`config.mk`:
```
export PLATFORM = ihp-sg13g2
export DESIGN_NAME = seg_display_mux
export DESIGN_NICKNAME = d
export VERILOG_FILES = /design/src/rtl/seg_pkg.sv /design/src/rtl/bcd_to_seg.sv /design/src/rtl/seg_display_mux.sv
export SDC_FILE = /design/constraint.sdc
export NUM_CORES = 1
export LEC_CHECK = 0
export BUFFER_PORTS_ARGS = -buffer_cell sg13g2_buf_2
export CAP_MARGIN = 40
export CORE_UTILIZATION = 51
export DETAILED_ROUTE_END_ITERATION = 10
export PLACE_DENSITY = 0.78
export SYNTH_ARGS = -nofsm -noshare
export SYNTH_HDL_FRONTEND = slang
export SYNTH_SLANG_ARGS = --single-unit
```
`constraint.sdc`:
```
create_clock -name clk -period 1.2 [get_ports clk]
set_input_delay 0.06 -clock clk [delete_from_list [all_inputs] [get_ports clk]]
set_output_delay 0.06 -clock clk [all_outputs]
set_load 0.01 [all_outputs]
```
`src/rtl/seg_pkg.sv`:
```
// Shared constants and types for the multiplexed 7-segment display.
// Segment vectors are {g,f,e,d,c,b,a}, active-low.
package seg_pkg;

   localparam logic [6:0] SEG_0     = 7'b1000000;
   localparam logic [6:0] SEG_1     = 7'b1111001;
   localparam logic [6:0] SEG_2     = 7'b0100100;
   localparam logic [6:0] SEG_3     = 7'b0110000;
   localparam logic [6:0] SEG_4     = 7'b0011001;
   localparam logic [6:0] SEG_5     = 7'b0010010;
   localparam logic [6:0] SEG_6     = 7'b0000010;
   localparam logic [6:0] SEG_7     = 7'b1111000;
   localparam logic [6:0] SEG_8     = 7'b0000000;
   localparam logic [6:0] SEG_9     = 7'b0010000;
   localparam logic [6:0] SEG_DASH  = 7'b0111111;
   localparam logic [6:0] SEG_BLANK = 7'b1111111;

   localparam logic [3:0] AN_ALL_OFF = 4'b1111;

   // Scan index: which digit slot is currently driven.
   typedef enum logic [1:0] {
      IDX_0 = 2'd0,
      IDX_1 = 2'd1,
      IDX_2 = 2'd2,
      IDX_3 = 2'd3
   } idx_t;

   // Frame snapshot: everything the display decisions depend on.
   typedef struct packed {
      logic [3:0] d3;
      logic [3:0] d2;
      logic [3:0] d1;
      logic [3:0] d0;
      logic       blank_lead;
      logic [3:0] dp_mask;
   } snap_t;

   // Active-low one-hot anode pattern for a scan index.
   function automatic logic [3:0] an_onehot_n(input idx_t idx);
      logic [3:0] onehot;
      onehot = 4'b0001 << idx;
      return ~onehot;
   endfunction

endpackage

```
`src/rtl/bcd_to_seg.sv`:
```
// BCD digit to active-low 7-segment pattern; codes 10..15 show a dash.
module bcd_to_seg
   import seg_pkg::*;
(
   input  logic [3:0] bcd,
   output logic [6:0] seg
);

   // Pure lookup; anything outside 0..9 is flagged visually with a dash.
   always_comb begin
      seg = SEG_DASH;
      case (bcd)
         4'd0:    seg = SEG_0;
         4'd1:    seg = SEG_1;
         4'd2:    seg = SEG_2;
         4'd3:    seg = SEG_3;
         4'd4:    seg = SEG_4;
         4'd5:    seg = SEG_5;
         4'd6:    seg = SEG_6;
         4'd7:    seg = SEG_7;
         4'd8:    seg = SEG_8;
         4'd9:    seg = SEG_9;
         default: seg = SEG_DASH;
      endcase
   end

endmodule

```
`src/rtl/seg_display_mux.sv`:
```
// Four-digit multiplexed 7-segment driver with ghost-blanking gap,
// leading-zero suppression and per-frame input snapshot.
//
// Scan index states:
//   state | meaning
//   IDX_0 | driving digit 0 (rightmost)
//   IDX_1 | driving digit 1
//   IDX_2 | driving digit 2
//   IDX_3 | driving digit 3 (leftmost); its slot tick captures the next snapshot
module seg_display_mux
   import seg_pkg::*;
#(
   parameter int REFRESH_DIV  = 100000,
   parameter int GHOST_CYCLES = 16
)(
   input  logic       clk,
   input  logic       reset_n,
   input  logic [3:0] d0,
   input  logic [3:0] d1,
   input  logic [3:0] d2,
   input  logic [3:0] d3,
   input  logic       blank_lead,
   input  logic [3:0] dp_mask,
   output logic [3:0] an,
   output logic [6:0] seg,
   output logic       dp
);

   localparam int               CNT_W     = $clog2(REFRESH_DIV);
   localparam logic [CNT_W-1:0] CNT_LAST  = CNT_W'(REFRESH_DIV - 1);
   localparam logic [CNT_W-1:0] GHOST_LIM = CNT_W'(GHOST_CYCLES);

   logic [CNT_W-1:0] cnt_q, cnt_d;
   idx_t             idx_q, idx_d;
   snap_t            snap_q, snap_d;
   logic [3:0]       an_q, an_d;
   logic [6:0]       seg_q, seg_d;
   logic             dp_q, dp_d;

   logic             slot_tick;
   logic             ghost;
   logic             blank3, blank2, blank1;
   logic [3:0]       digit_sel;
   logic             digit_blank;
   logic             digit_dp;
   logic [6:0]       dec_seg;

   // State and output registers; reset clears the snapshot so the first frame reads "0000".
   always_ff @(posedge clk or negedge reset_n) begin
      if (!reset_n) begin
         cnt_q  <= '0;
         idx_q  <= IDX_0;
         snap_q <= '0;
         an_q   <= AN_ALL_OFF;
         seg_q  <= SEG_BLANK;
         dp_q   <= 1'b1;
      end else begin
         cnt_q  <= cnt_d;
         idx_q  <= idx_d;
         snap_q <= snap_d;
         an_q   <= an_d;
         seg_q  <= seg_d;
         dp_q   <= dp_d;
      end
   end

   // Refresh counter, scan index advance and end-of-frame snapshot capture.
   always_comb begin
      slot_tick = (cnt_q == CNT_LAST);
      cnt_d     = slot_tick ? '0 : cnt_q + CNT_W'(1);
      idx_d     = idx_q;
      snap_d    = snap_q;
      if (slot_tick) begin
         case (idx_q)
            IDX_0:   idx_d = IDX_1;
            IDX_1:   idx_d = IDX_2;
            IDX_2:   idx_d = IDX_3;
            IDX_3:   idx_d = IDX_0;
            default: idx_d = IDX_0;
         endcase
         if (idx_q == IDX_3) begin
            snap_d.d3         = d3;
            snap_d.d2         = d2;
            snap_d.d1         = d1;
            snap_d.d0         = d0;
            snap_d.blank_lead = blank_lead;
            snap_d.dp_mask    = dp_mask;
         end
      end
   end

   // Leading-zero chain: a digit may only blank if every digit to its left is blanked.
   always_comb begin
      blank3 = snap_q.blank_lead && (snap_q.d3 == 4'd0);
      blank2 = blank3 && (snap_q.d2 == 4'd0);
      blank1 = blank2 && (snap_q.d1 == 4'd0);
   end

   // Select the active digit from the snapshot.
   always_comb begin
      digit_sel   = snap_q.d0;
      digit_blank = 1'b0;
      digit_dp    = snap_q.dp_mask[0];
      case (idx_q)
         IDX_0: begin
            digit_sel   = snap_q.d0;
            digit_blank = 1'b0;
            digit_dp    = snap_q.dp_mask[0];
         end
         IDX_1: begin
            digit_sel   = snap_q.d1;
            digit_blank = blank1;
            digit_dp    = snap_q.dp_mask[1];
         end
         IDX_2: begin
            digit_sel   = snap_q.d2;
            digit_blank = blank2;
            digit_dp    = snap_q.dp_mask[2];
         end
         IDX_3: begin
            digit_sel   = snap_q.d3;
            digit_blank = blank3;
            digit_dp    = snap_q.dp_mask[3];
         end
         default: begin
            digit_sel   = snap_q.d0;
            digit_blank = 1'b0;
            digit_dp    = snap_q.dp_mask[0];
         end
      endcase
   end

   bcd_to_seg u_bcd_to_seg (
      .bcd (digit_sel),
      .seg (dec_seg)
   );

   // Next output values; cathodes are also dark during the ghost gap so
   // nothing leaks onto the incoming digit while the anodes switch.
   always_comb begin
      ghost = (cnt_q < GHOST_LIM);
      an_d  = ghost ? AN_ALL_OFF : an_onehot_n(idx_q);
      seg_d = (ghost || digit_blank) ? SEG_BLANK : dec_seg;
      dp_d  = ~(digit_dp & ~digit_blank & ~ghost);
   end

   assign an  = an_q;
   assign seg = seg_q;
   assign dp  = dp_q;

endmodule

```
-- Word-level counts from Yosys, hierarchy flattened
Memory sizes are Yosys's and may differ from the RTL's.
Cells that the tools add are included.
- muxes and demuxes: 7
- multiply operators: 0
- $add $sub $neg: 1
- bitwise operators: 6
- eq/ne operators: 4
- $lt $le $gt $ge: 1
- shift operators: 1
- div/mod/pow operators: 0
- reduce and logical (&&, ||, !) cells: 9
- operator list (operator ; count):
    17-bit by 1-bit adder with 17-bit output (second input constant) ; 1
    17-bit equality test (second input constant) ; 1
    17-bit by 5-bit < comparator with 1-bit output (second input constant) ; 1
    17-bit 2-to-1 mux ; 1
    4-bit one-hot mux with 4 select lines ; 1
    4-bit logical NOT ; 3
    1-bit one-hot mux with 4 select lines ; 2
    2-bit one-hot mux with 4 select lines ; 1
    7-bit 2-to-1 mux ; 1
    2-bit equality test (second input constant) ; 2
    4-bit 2-to-1 mux ; 1
    4-bit NOT ; 1
    1-bit by 2-bit << shifter with 4-bit output (first input constant) ; 1
    1-bit logical AND ; 3
    1-bit NOT ; 3
    1-bit bitwise AND ; 2
    2-bit by 1-bit equality test with 1-bit output (second input constant) ; 1
    2-bit logical NOT ; 1
    2-bit AND reduction ; 1
    1-bit logical OR ; 1
- output and inout bits: 12
- latch bits: 0
- bits in registers: 52
- memory bits (read-only): 112
- RAM bits: 0
- input port bits: 23
- word-level logic and storage cells: 41
- memories: 1
- memory list (memory ; depth ; bits a word ; read ports ; clocked after memory_dff ; wr ports ; RTL line ; RTL):
    (no name shown) ; 16 ; 7 ; 1 ; 0 ; 0 ; bcd_to_seg.sv:12 ; case (bcd)

-- Depth between registers and ports, before layout
Gate-level depths: netlist of the first run.
- depth after elaboration: 9
- gate-level depth with buffers: 6
- gate-level depth less buffers: 4

-- Hierarchy
From an unflattened synthesis of the first run, not the netlist that was laid out.
- cell total of the unflattened synthesis: 204
- area, all modules: 4385.3 µm²
- by module, submodules not included (module ; area an instance (µm²) ; cells each ; times used ; seq. area each (µm²)):
    seg_display_mux ; 4133.2 ; 180 ; 1 ; 2547.4
    bcd_to_seg ; 252.1 ; 24 ; 1 ; 0.0

-- Worst setup path after synthesis of the first run
OpenSTA, ideal clock, no wires.
- path type: reg2reg
- start point: register cnt_q[1]
- end point: register snap_q[17] in the netlist's numbering
- required time: 1.078 ns
- buffers on the path: 2
- slack: 0.027 ns
- stages on the path, launching flop included: 7
- period minus slack after synthesis: 1.173 ns
- arrival time: 1.051 ns
- setup time: 0.122 ns
- path through: dfrbpq_1 -> nand4_1 -> nor2_2 -> and4_1 -> buf_8 -> buf_16 -> mux2_1
- longest elaborated chain between the ends: 2
- ends and longest elaborated chain (what ; RTL line ; RTL):
    start, declared ; seg_display_mux.sv:33 ; logic [CNT_W-1:0] cnt_q, cnt_d;
    start signal, assigned ; seg_display_mux.sv:58 ; cnt_q <= cnt_d;
    17-bit equality test ; seg_display_mux.sv:69 ; slot_tick = (cnt_q == CNT_LAST);
    2-bit AND reduction (no source line) ; n/a ;
    end signal, assigned ; seg_display_mux.sv:60 ; snap_q <= snap_d;
    end, declared ; seg_display_mux.sv:35 ; snap_t snap_q, snap_d;
No other way between the ends.
A chain may end at the register's enable or synchronous reset.

-- Final worst setup path of the first run
- start point: register cnt_q[15]
- end point: register snap_q[11] in the netlist's numbering
Same word-level chain as after synthesis.

==> results of run 1 <==
## kinds of logic after synthesis
kind of cell              synth area share
buffers and inverters               0.0618
and+or+nand+nor                      0.138
DFF                                  0.574
muxes                                0.137
AOI/OAI and AO/OA                   0.0327
xor gates and xnor gates            0.0556
## cell usage after synthesis (5+ instances only)
master	count
nor4_1	8
mux2_1	22
inv_1	20
nor2_1	6
xor2_1	5
dfrbpq_1	52
mux4_1	5
a21oi_1	5
nor3_1	11
nand3_1	8
nand2_1	5
xnor2_1	12
nand4_1	7
## layer usage
| metal | up-vias | GRT usage | part of all wire |
|---|---|---|---|
| Metal5 | - | 0 | 0.0031 |
| Metal3 | 35 | 0.0968 | 0.44 |
| Metal1 | 945 | - | - |
| Metal4 | 4 | 0 | 0.012 |
| Metal2 | 707 | 0.132 | 0.54 |
## timing repair
| item | 4_1_cts | 5_1_grt |
|---|---|---|
| setup endpoints to repair | 27 | 28 |
| pin swaps | 1 | 5 |
| hold endpoints to repair | 0 | 11 |
| resized for setup | 3 | 13 |
| hold buffers | 0 | 11 |
| setup buffers | 0 | 5 |
## through the flow
step	area [µm²]	std cells	hold slack, ns	worst slack, ns
after floorplan	4430	200	0.157	0.0272
after global placement	4920	268	0.248	-0.00160
after detailed placement	4920	268	0.249	-0.0276
after CTS	5070	281	0.00605	-0.0172
after global routing	5360	297	0.000140	-0.0501
final	5360	297	0.0174	0.0364
## power groups by stage
stage	logic [W]	registers [W]	clock network [W]
CTS	0.0000538	0.00229	0.000646
floorplan	0.0000000254	0.00232	0
global route	0.0000822	0.00228	0.000711
finish	0.0000757	0.00229	0.000633
global placement	0.0000531	0.00232	0
detailed placement	0.0000538	0.00232	0
## flip-flops by register name, summed over array words and instances (netlist names)
register,flops
idx_q,2
seg,7
cnt_q,17
snap_q,21
an,4
dp,1
## layout make-up
| cell class | instances | share of cell area |
|---|---|---|
| Clock inverter | 4 | 0.00406 |
| Sequential cell | 52 | 0.476 |
| Timing Repair Buffer | 91 | 0.170 |
| Multi-Input combinational cell | 121 | 0.306 |
| Clock buffer | 9 | 0.0244 |
| Inverter | 20 | 0.0203 |
## worst max path at each step
stage	from	depth (start not counted)	slack (ns)	endpoint
final	cnt_q[15]	5	0.04	snap_q[11]
after floorplan	cnt_q[1]	6	0.03	snap_q[17]
after detailed placement	cnt_q[5]	5	-0.03	snap_q[0]
after CTS	cnt_q[12]	5	-0.02	snap_q[20]
after global placement	idx_q[1]	5	-0.002	seg[0]
after global routing	cnt_q[14]	5	-0.05	snap_q[11]
==> out/metrics.csv, run 1 <==
stage;metric;value;unit
final_layout;Sequential cell area;2550;µm²
final_layout;Final Util;0.638;
final_layout;commonest cells after routing, fill and taps aside;dfrbpq_1 (50), buf_2 (38), buf_1 (37);
placed_design;IO buf count;34;
clock_tree;clock buffer depth;2;
final_layout;# fillers;395;
synthesis;biggest area consumer among synthesized cells;dfrbpq_1;
worst_setup_path;R2R Setup Slk;0.04;ns
die;DIE AREA;16400;µm²
sta;fin crit period;1.16;ns
power_and_ir_drop;Switching Fraction;0.126;
synthesis;Syn Nets;223;
synthesis;Synth Area per Inst;22.2;µm²
final_layout;nets@finish;318;
power_and_ir_drop;Leak Pwr;226;nW
worst_setup_path;CP required;1.31;ns
worst_setup_path;CP Buf/Inv Count;1;
route;wl on Metal2;3530;µm
route;Routed WL per cell;22.0;µm
final_layout;fraction of layout cells with a size suffix above 1;0.205;
flow_run;Max-Cap Viols;0;
global_routing;GR Overflow Total;0;
worst_setup_path;CP max FO;8;
synthesis;synth top area cells;dfrbpq_1 (57%), mux2_1 (9.0%), mux4_1 (4.3%);
die;starting density of the core;0.528;
clock_tree;Root Driver;buf_4;
die;Rows;24;
die;Die H;128;µm
worst_setup_path;worst r2r src;cnt_q[15];
clock_tree;clk sinks;52;
hold_path;worst min-delay path startpoint;d1[0];
die;tap cell count;0;
status;run status;completed;
final_layout;Area Growth Syn to Fin;20.9;%
route;routed wl Metal4;79;µm
clock_tree;CTS tree;done;
power_and_ir_drop;clock share of power;0.211;
die;Core Footprint;8400;µm²
synthesis;Mapped Area;4430;µm²
power_and_ir_drop;combinational power share;0.025;
worst_setup_path;CP endpoint kind;flip-flop;
placed_design;DP HPWL;4770;µm
power_and_ir_drop;internal power;0.00262;W
sta;final setup vio count;0;
synthesis;count of cell types in the netlist;30;
worst_setup_path;Worst Path Arrival;1.28;ns
sta;clock skew after layout;0.00910;ns
global_routing;first-pass GRT wire length;10100;µm
worst_setup_path;Crit path max-delay family;simple AND/OR/NAND/NOR gates;
route;DRT Pass-1 Iters;4;
clock_tree;clock-pin slew on the worst setup and hold paths;0.05;ns
route;Metal3 wire length;2910;µm
sta;max-fanout violation count;0;
final_layout;most common cell after layout, fill and taps aside;dfrbpq_1;
hold_path;worst hold path type;in -> reg;
global_routing;initial antenna violation count;0;
power_and_ir_drop;Switch Pwr;0.000378;W
synthesis;cells after synthesis;200;
synthesis;Synthesis Warnings;1;
worst_setup_path;slowest stage delay, CP;0.27;ns
worst_setup_path;R2R depth;5;
clock_tree;Num CTS Buffers;9;
placed_design;Placer Congestion;0.488;
sta;Fmax;859;MHz
clock_tree;H-tree Lvls;3;
sta;final hold vios;0;
hold_path;Min-Delay Endpoint;snap_q[9];
die;chip width;128;µm
clock_tree;clock latency on the worst-skew pair;0.23;ns
final_layout;area of the multi-input gates;1640;µm²
route;routed via count;1691;
synthesis;Seq/Total Area, Yosys;0.574;
sta;worst slew pin tran;0.264;ns
worst_setup_path;Critical-path top delay cell;and4_2;
worst_setup_path;Crit Path Class;reg -> reg;
power_and_ir_drop;total power draw;0.00300;W
sta;Slew Viols, Final;0;
sta;fraction of the cycle the final worst path needs;0.970;
sta;Rel. slew slack;0.895;
die;io pins;35;
synthesis;top cell type's share of synthesized area;0.574;
sta;RSZ-0062 raised after global routing;true;
route;Routed WL;6540;µm
worst_setup_path;Worst setup SP type;flip-flop;
route;# DRC;0;
route;drt via density;5.69;
route;ANT nets after route;0;
route;drt initial violations;58;
hold_path;Hold Crit Depth;2;
global_routing;vias in the first global route;1812;
global_routing;Tot GR Track Use;0.0563;
global_routing;pin count of the biggest net entering global routing;9;
worst_setup_path;worst-path cell chain;nand3_1 > nor3_2 > and4_2 > buf_8 > mux2_1;
synthesis;ys flop type;dfrbpq_1;
synthesis;register bit total from synthesis;52;
power_and_ir_drop;Power Dens Cells;559;nW/µm²
worst_setup_path;worst r2r dst;snap_q[11];
power_and_ir_drop;worst vdd ir;3.92;mV
power_and_ir_drop;Seq pwr share;0.763;
final_layout;Antenna diodes;0;
sta;setup TNS;0;ns
(Power assumes the default switching activity.)
==> inputs of run 2 (changes only) <==
BUFFER_PORTS_ARGS = not set   (was -buffer_cell sg13g2_buf_2)
CORE_UTILIZATION = 55   (was 51)
DONT_BUFFER_PORTS = 1   (was not set)
==> run 2 against run 1 <==
  * The run now ends with max-fanout violations unresolved
  * Critical path depth unchanged
  * Clock-buffer cell count unchanged
  * Combinational power decreased by 8.1%
  * Register-to-register slack about the same
  * Critical endpoint is now seg[0]
  * Largest cell class unchanged
==> out/metrics.csv, run 2 (synthesized netlist as in run 1, its figures left out) <==
stage;metric;value;unit
sta;fraction of the cycle the final worst path needs;0.969;
worst_setup_path;CP Buf/Inv Count;1;
route;Routed WL per cell;25.9;µm
status;failing checks;max-fanout violations;
die;starting density of the core;0.571;
route;Routed WL;6790;µm
worst_setup_path;R2R depth;5;
route;Metal3 wire length;2950;µm
route;DRT Pass-1 Iters;4;
global_routing;first-pass GRT wire length;10700;µm
route;routed via count;1604;
die;DIE AREA;15600;µm²
global_routing;GR Overflow Total;0;
final_layout;nets@finish;283;
final_layout;fin area;5140;µm²
clock_tree;H-tree Lvls;3;
final_layout;max reg flops;21;
clock_tree;Root Driver;buf_4;
die;chip width;125;µm
worst_setup_path;Crit Path Class;reg -> reg;
sta;worst slew pin tran;0.288;ns
route;# DRC;0;
route;DR top layer;Metal4;
worst_setup_path;Worst setup SP type;flip-flop;
sta;Fmax;860;MHz
worst_setup_path;worst-path cell chain;buf_8 > mux4_1 > nand2b_1 > nand3_1 > a221oi_1;
die;tap cell count;0;
route;drt via density;6.12;
clock_tree;CTS tree;done;
final_layout;fraction of layout cells with a size suffix above 1;0.0992;
worst_setup_path;critical path startpoint;idx_q[1];
power_and_ir_drop;combinational power share;0.023;
sta;clock skew after layout;0.00473;ns
global_routing;initial antenna violation count;0;
clock_tree;clock buffer depth;2;
clock_tree;clock latency on the worst-skew pair;0.23;ns
final_layout;largest register by flop count;snap_q;
global_routing;Tot GR Track Use;0.0627;
power_and_ir_drop;Power Dens Cells;582;nW/µm²
flow_run;Max-Cap Viols;0;
die;Rows;23;
route;ANT nets after route;0;
worst_setup_path;R2R Setup Slk;0.04;ns
sta;setup TNS;0;ns
die;Die H;125;µm
sta;final setup vio count;0;
die;Core Footprint;7760;µm²
final_layout;Antenna diodes;0;
power_and_ir_drop;worst vdd ir;5.28;mV
worst_setup_path;worst r2r dst;seg[0];
final_layout;commonest cells after routing, fill and taps aside;dfrbpq_1 (51), buf_1 (26), inv_1 (23);
worst_setup_path;Crit path max-delay family;multiplexers;
worst_setup_path;CP endpoint kind;flip-flop;
placed_design;DP HPWL;4570;µm
worst_setup_path;worst r2r src;idx_q[1];
route;routed wl Metal4;90;µm
power_and_ir_drop;clock share of power;0.213;
power_and_ir_drop;Switch Pwr;0.000376;W
placed_design;IO buf count;0;
final_layout;Area Growth Syn to Fin;16.0;%
power_and_ir_drop;Switching Fraction;0.126;
placed_design;Placer Congestion;0.488;
final_layout;most common cell after layout, fill and taps aside;dfrbpq_1;
worst_setup_path;Critical Path Stages;5;
sta;Slew Viols, Final;0;
hold_path;worst hold path type;in -> async;
power_and_ir_drop;internal power;0.00262;W
worst_setup_path;Critical-path top delay cell;mux4_1;
status;run status;finished, violations left;
worst_setup_path;worst setup path end;seg[0];
route;drt initial violations;80;
power_and_ir_drop;Seq pwr share;0.764;
placed_design;DP Area;4490;µm²
global_routing;pin count of the biggest net entering global routing;53;
worst_setup_path;Worst Path Arrival;1.24;ns
clock_tree;clock-pin slew on the worst setup and hold paths;0.05;ns
clock_tree;Num CTS Buffers;9;
global_routing;vias in the first global route;1695;
final_layout;# fillers;342;
sta;max-fanout violation count;1;
sta;final hold vios;0;
worst_setup_path;CP max FO;6;
clock_tree;clk sinks;52;
sta;Rel. slew slack;0.885;
worst_setup_path;CP required;1.28;ns
route;wl on Metal2;3750;µm
sta;RSZ-0062 raised after global routing;true;
power_and_ir_drop;Leak Pwr;199;nW
worst_setup_path;slowest stage delay, CP;0.29;ns
die;io pins;35;
sta;fin crit period;1.16;ns
run 2: repair_timing:
| item | CTS | global route |
|---|---|---|
| gates resized for setup | 2 | 11 |
| hold buffers | 21 | 1 |
| pin swaps | 0 | 4 |
| endpoints found under the hold margin | 73 | 52 |
| endpoints found under the setup margin | 3 | 29 |
| setup buffers | 0 | 4 |
run 2: final cells by class:
cell class	count	area (µm²)	area share
clock buffer	9	131	0.0254
clock inverter	4	21.8	0.00423
inverter	20	111	0.0215
multi-input combinational	121	1640	0.319
sequential	52	2550	0.496
timing repair buffer	56	689	0.134
run 2: routing by layer:
layer   vias to the layer above  global-route usage
Metal1                      878                   -
Metal2                      700               0.165
Metal3                       26              0.0946
Metal4                        0                   0
Metal5                        -                   0
run 2: stage by stage:
step / setup WS [ns] / utilization / hold WS, ns / total power, W / std cells
floorplan: 0.0272 / - / 0.157 / 0.00232 / 200
global placement: -0.0568 / 0.579 / 0.184 / 0.00232 / 223
detailed placement: -0.0758 / 0.579 / 0.182 / 0.00232 / 223
CTS: 0.00154 / 0.643 / -0.0586 / 0.00298 / 257
global route: -0.0333 / 0.663 / 0.0297 / 0.00307 / 262
finish: 0.0378 / 0.663 / 0.0589 / 0.00299 / 262
run 2: worst min path at each step:
stage                          end     from  slack [ns]
after global placement    cnt_q[1]  reset_n        0.18
after detailed placement  cnt_q[1]  reset_n        0.18
after floorplan              an[0]  reset_n        0.16
after CTS                 cnt_q[1]  reset_n       -0.06
final                     cnt_q[1]  reset_n        0.06
after global routing      cnt_q[1]  reset_n        0.03
run 2: power by group through the flow:
stage	Clock, W	Combinational (W)	Sequential, W
floorplan	0	0.0000000254	0.00232
global placement	0	0.0000000240	0.00232
detailed placement	0	0.0000000240	0.00232
CTS	0.000654	0.0000419	0.00229
global route	0.000713	0.0000749	0.00228
finish	0.000637	0.0000696	0.00229
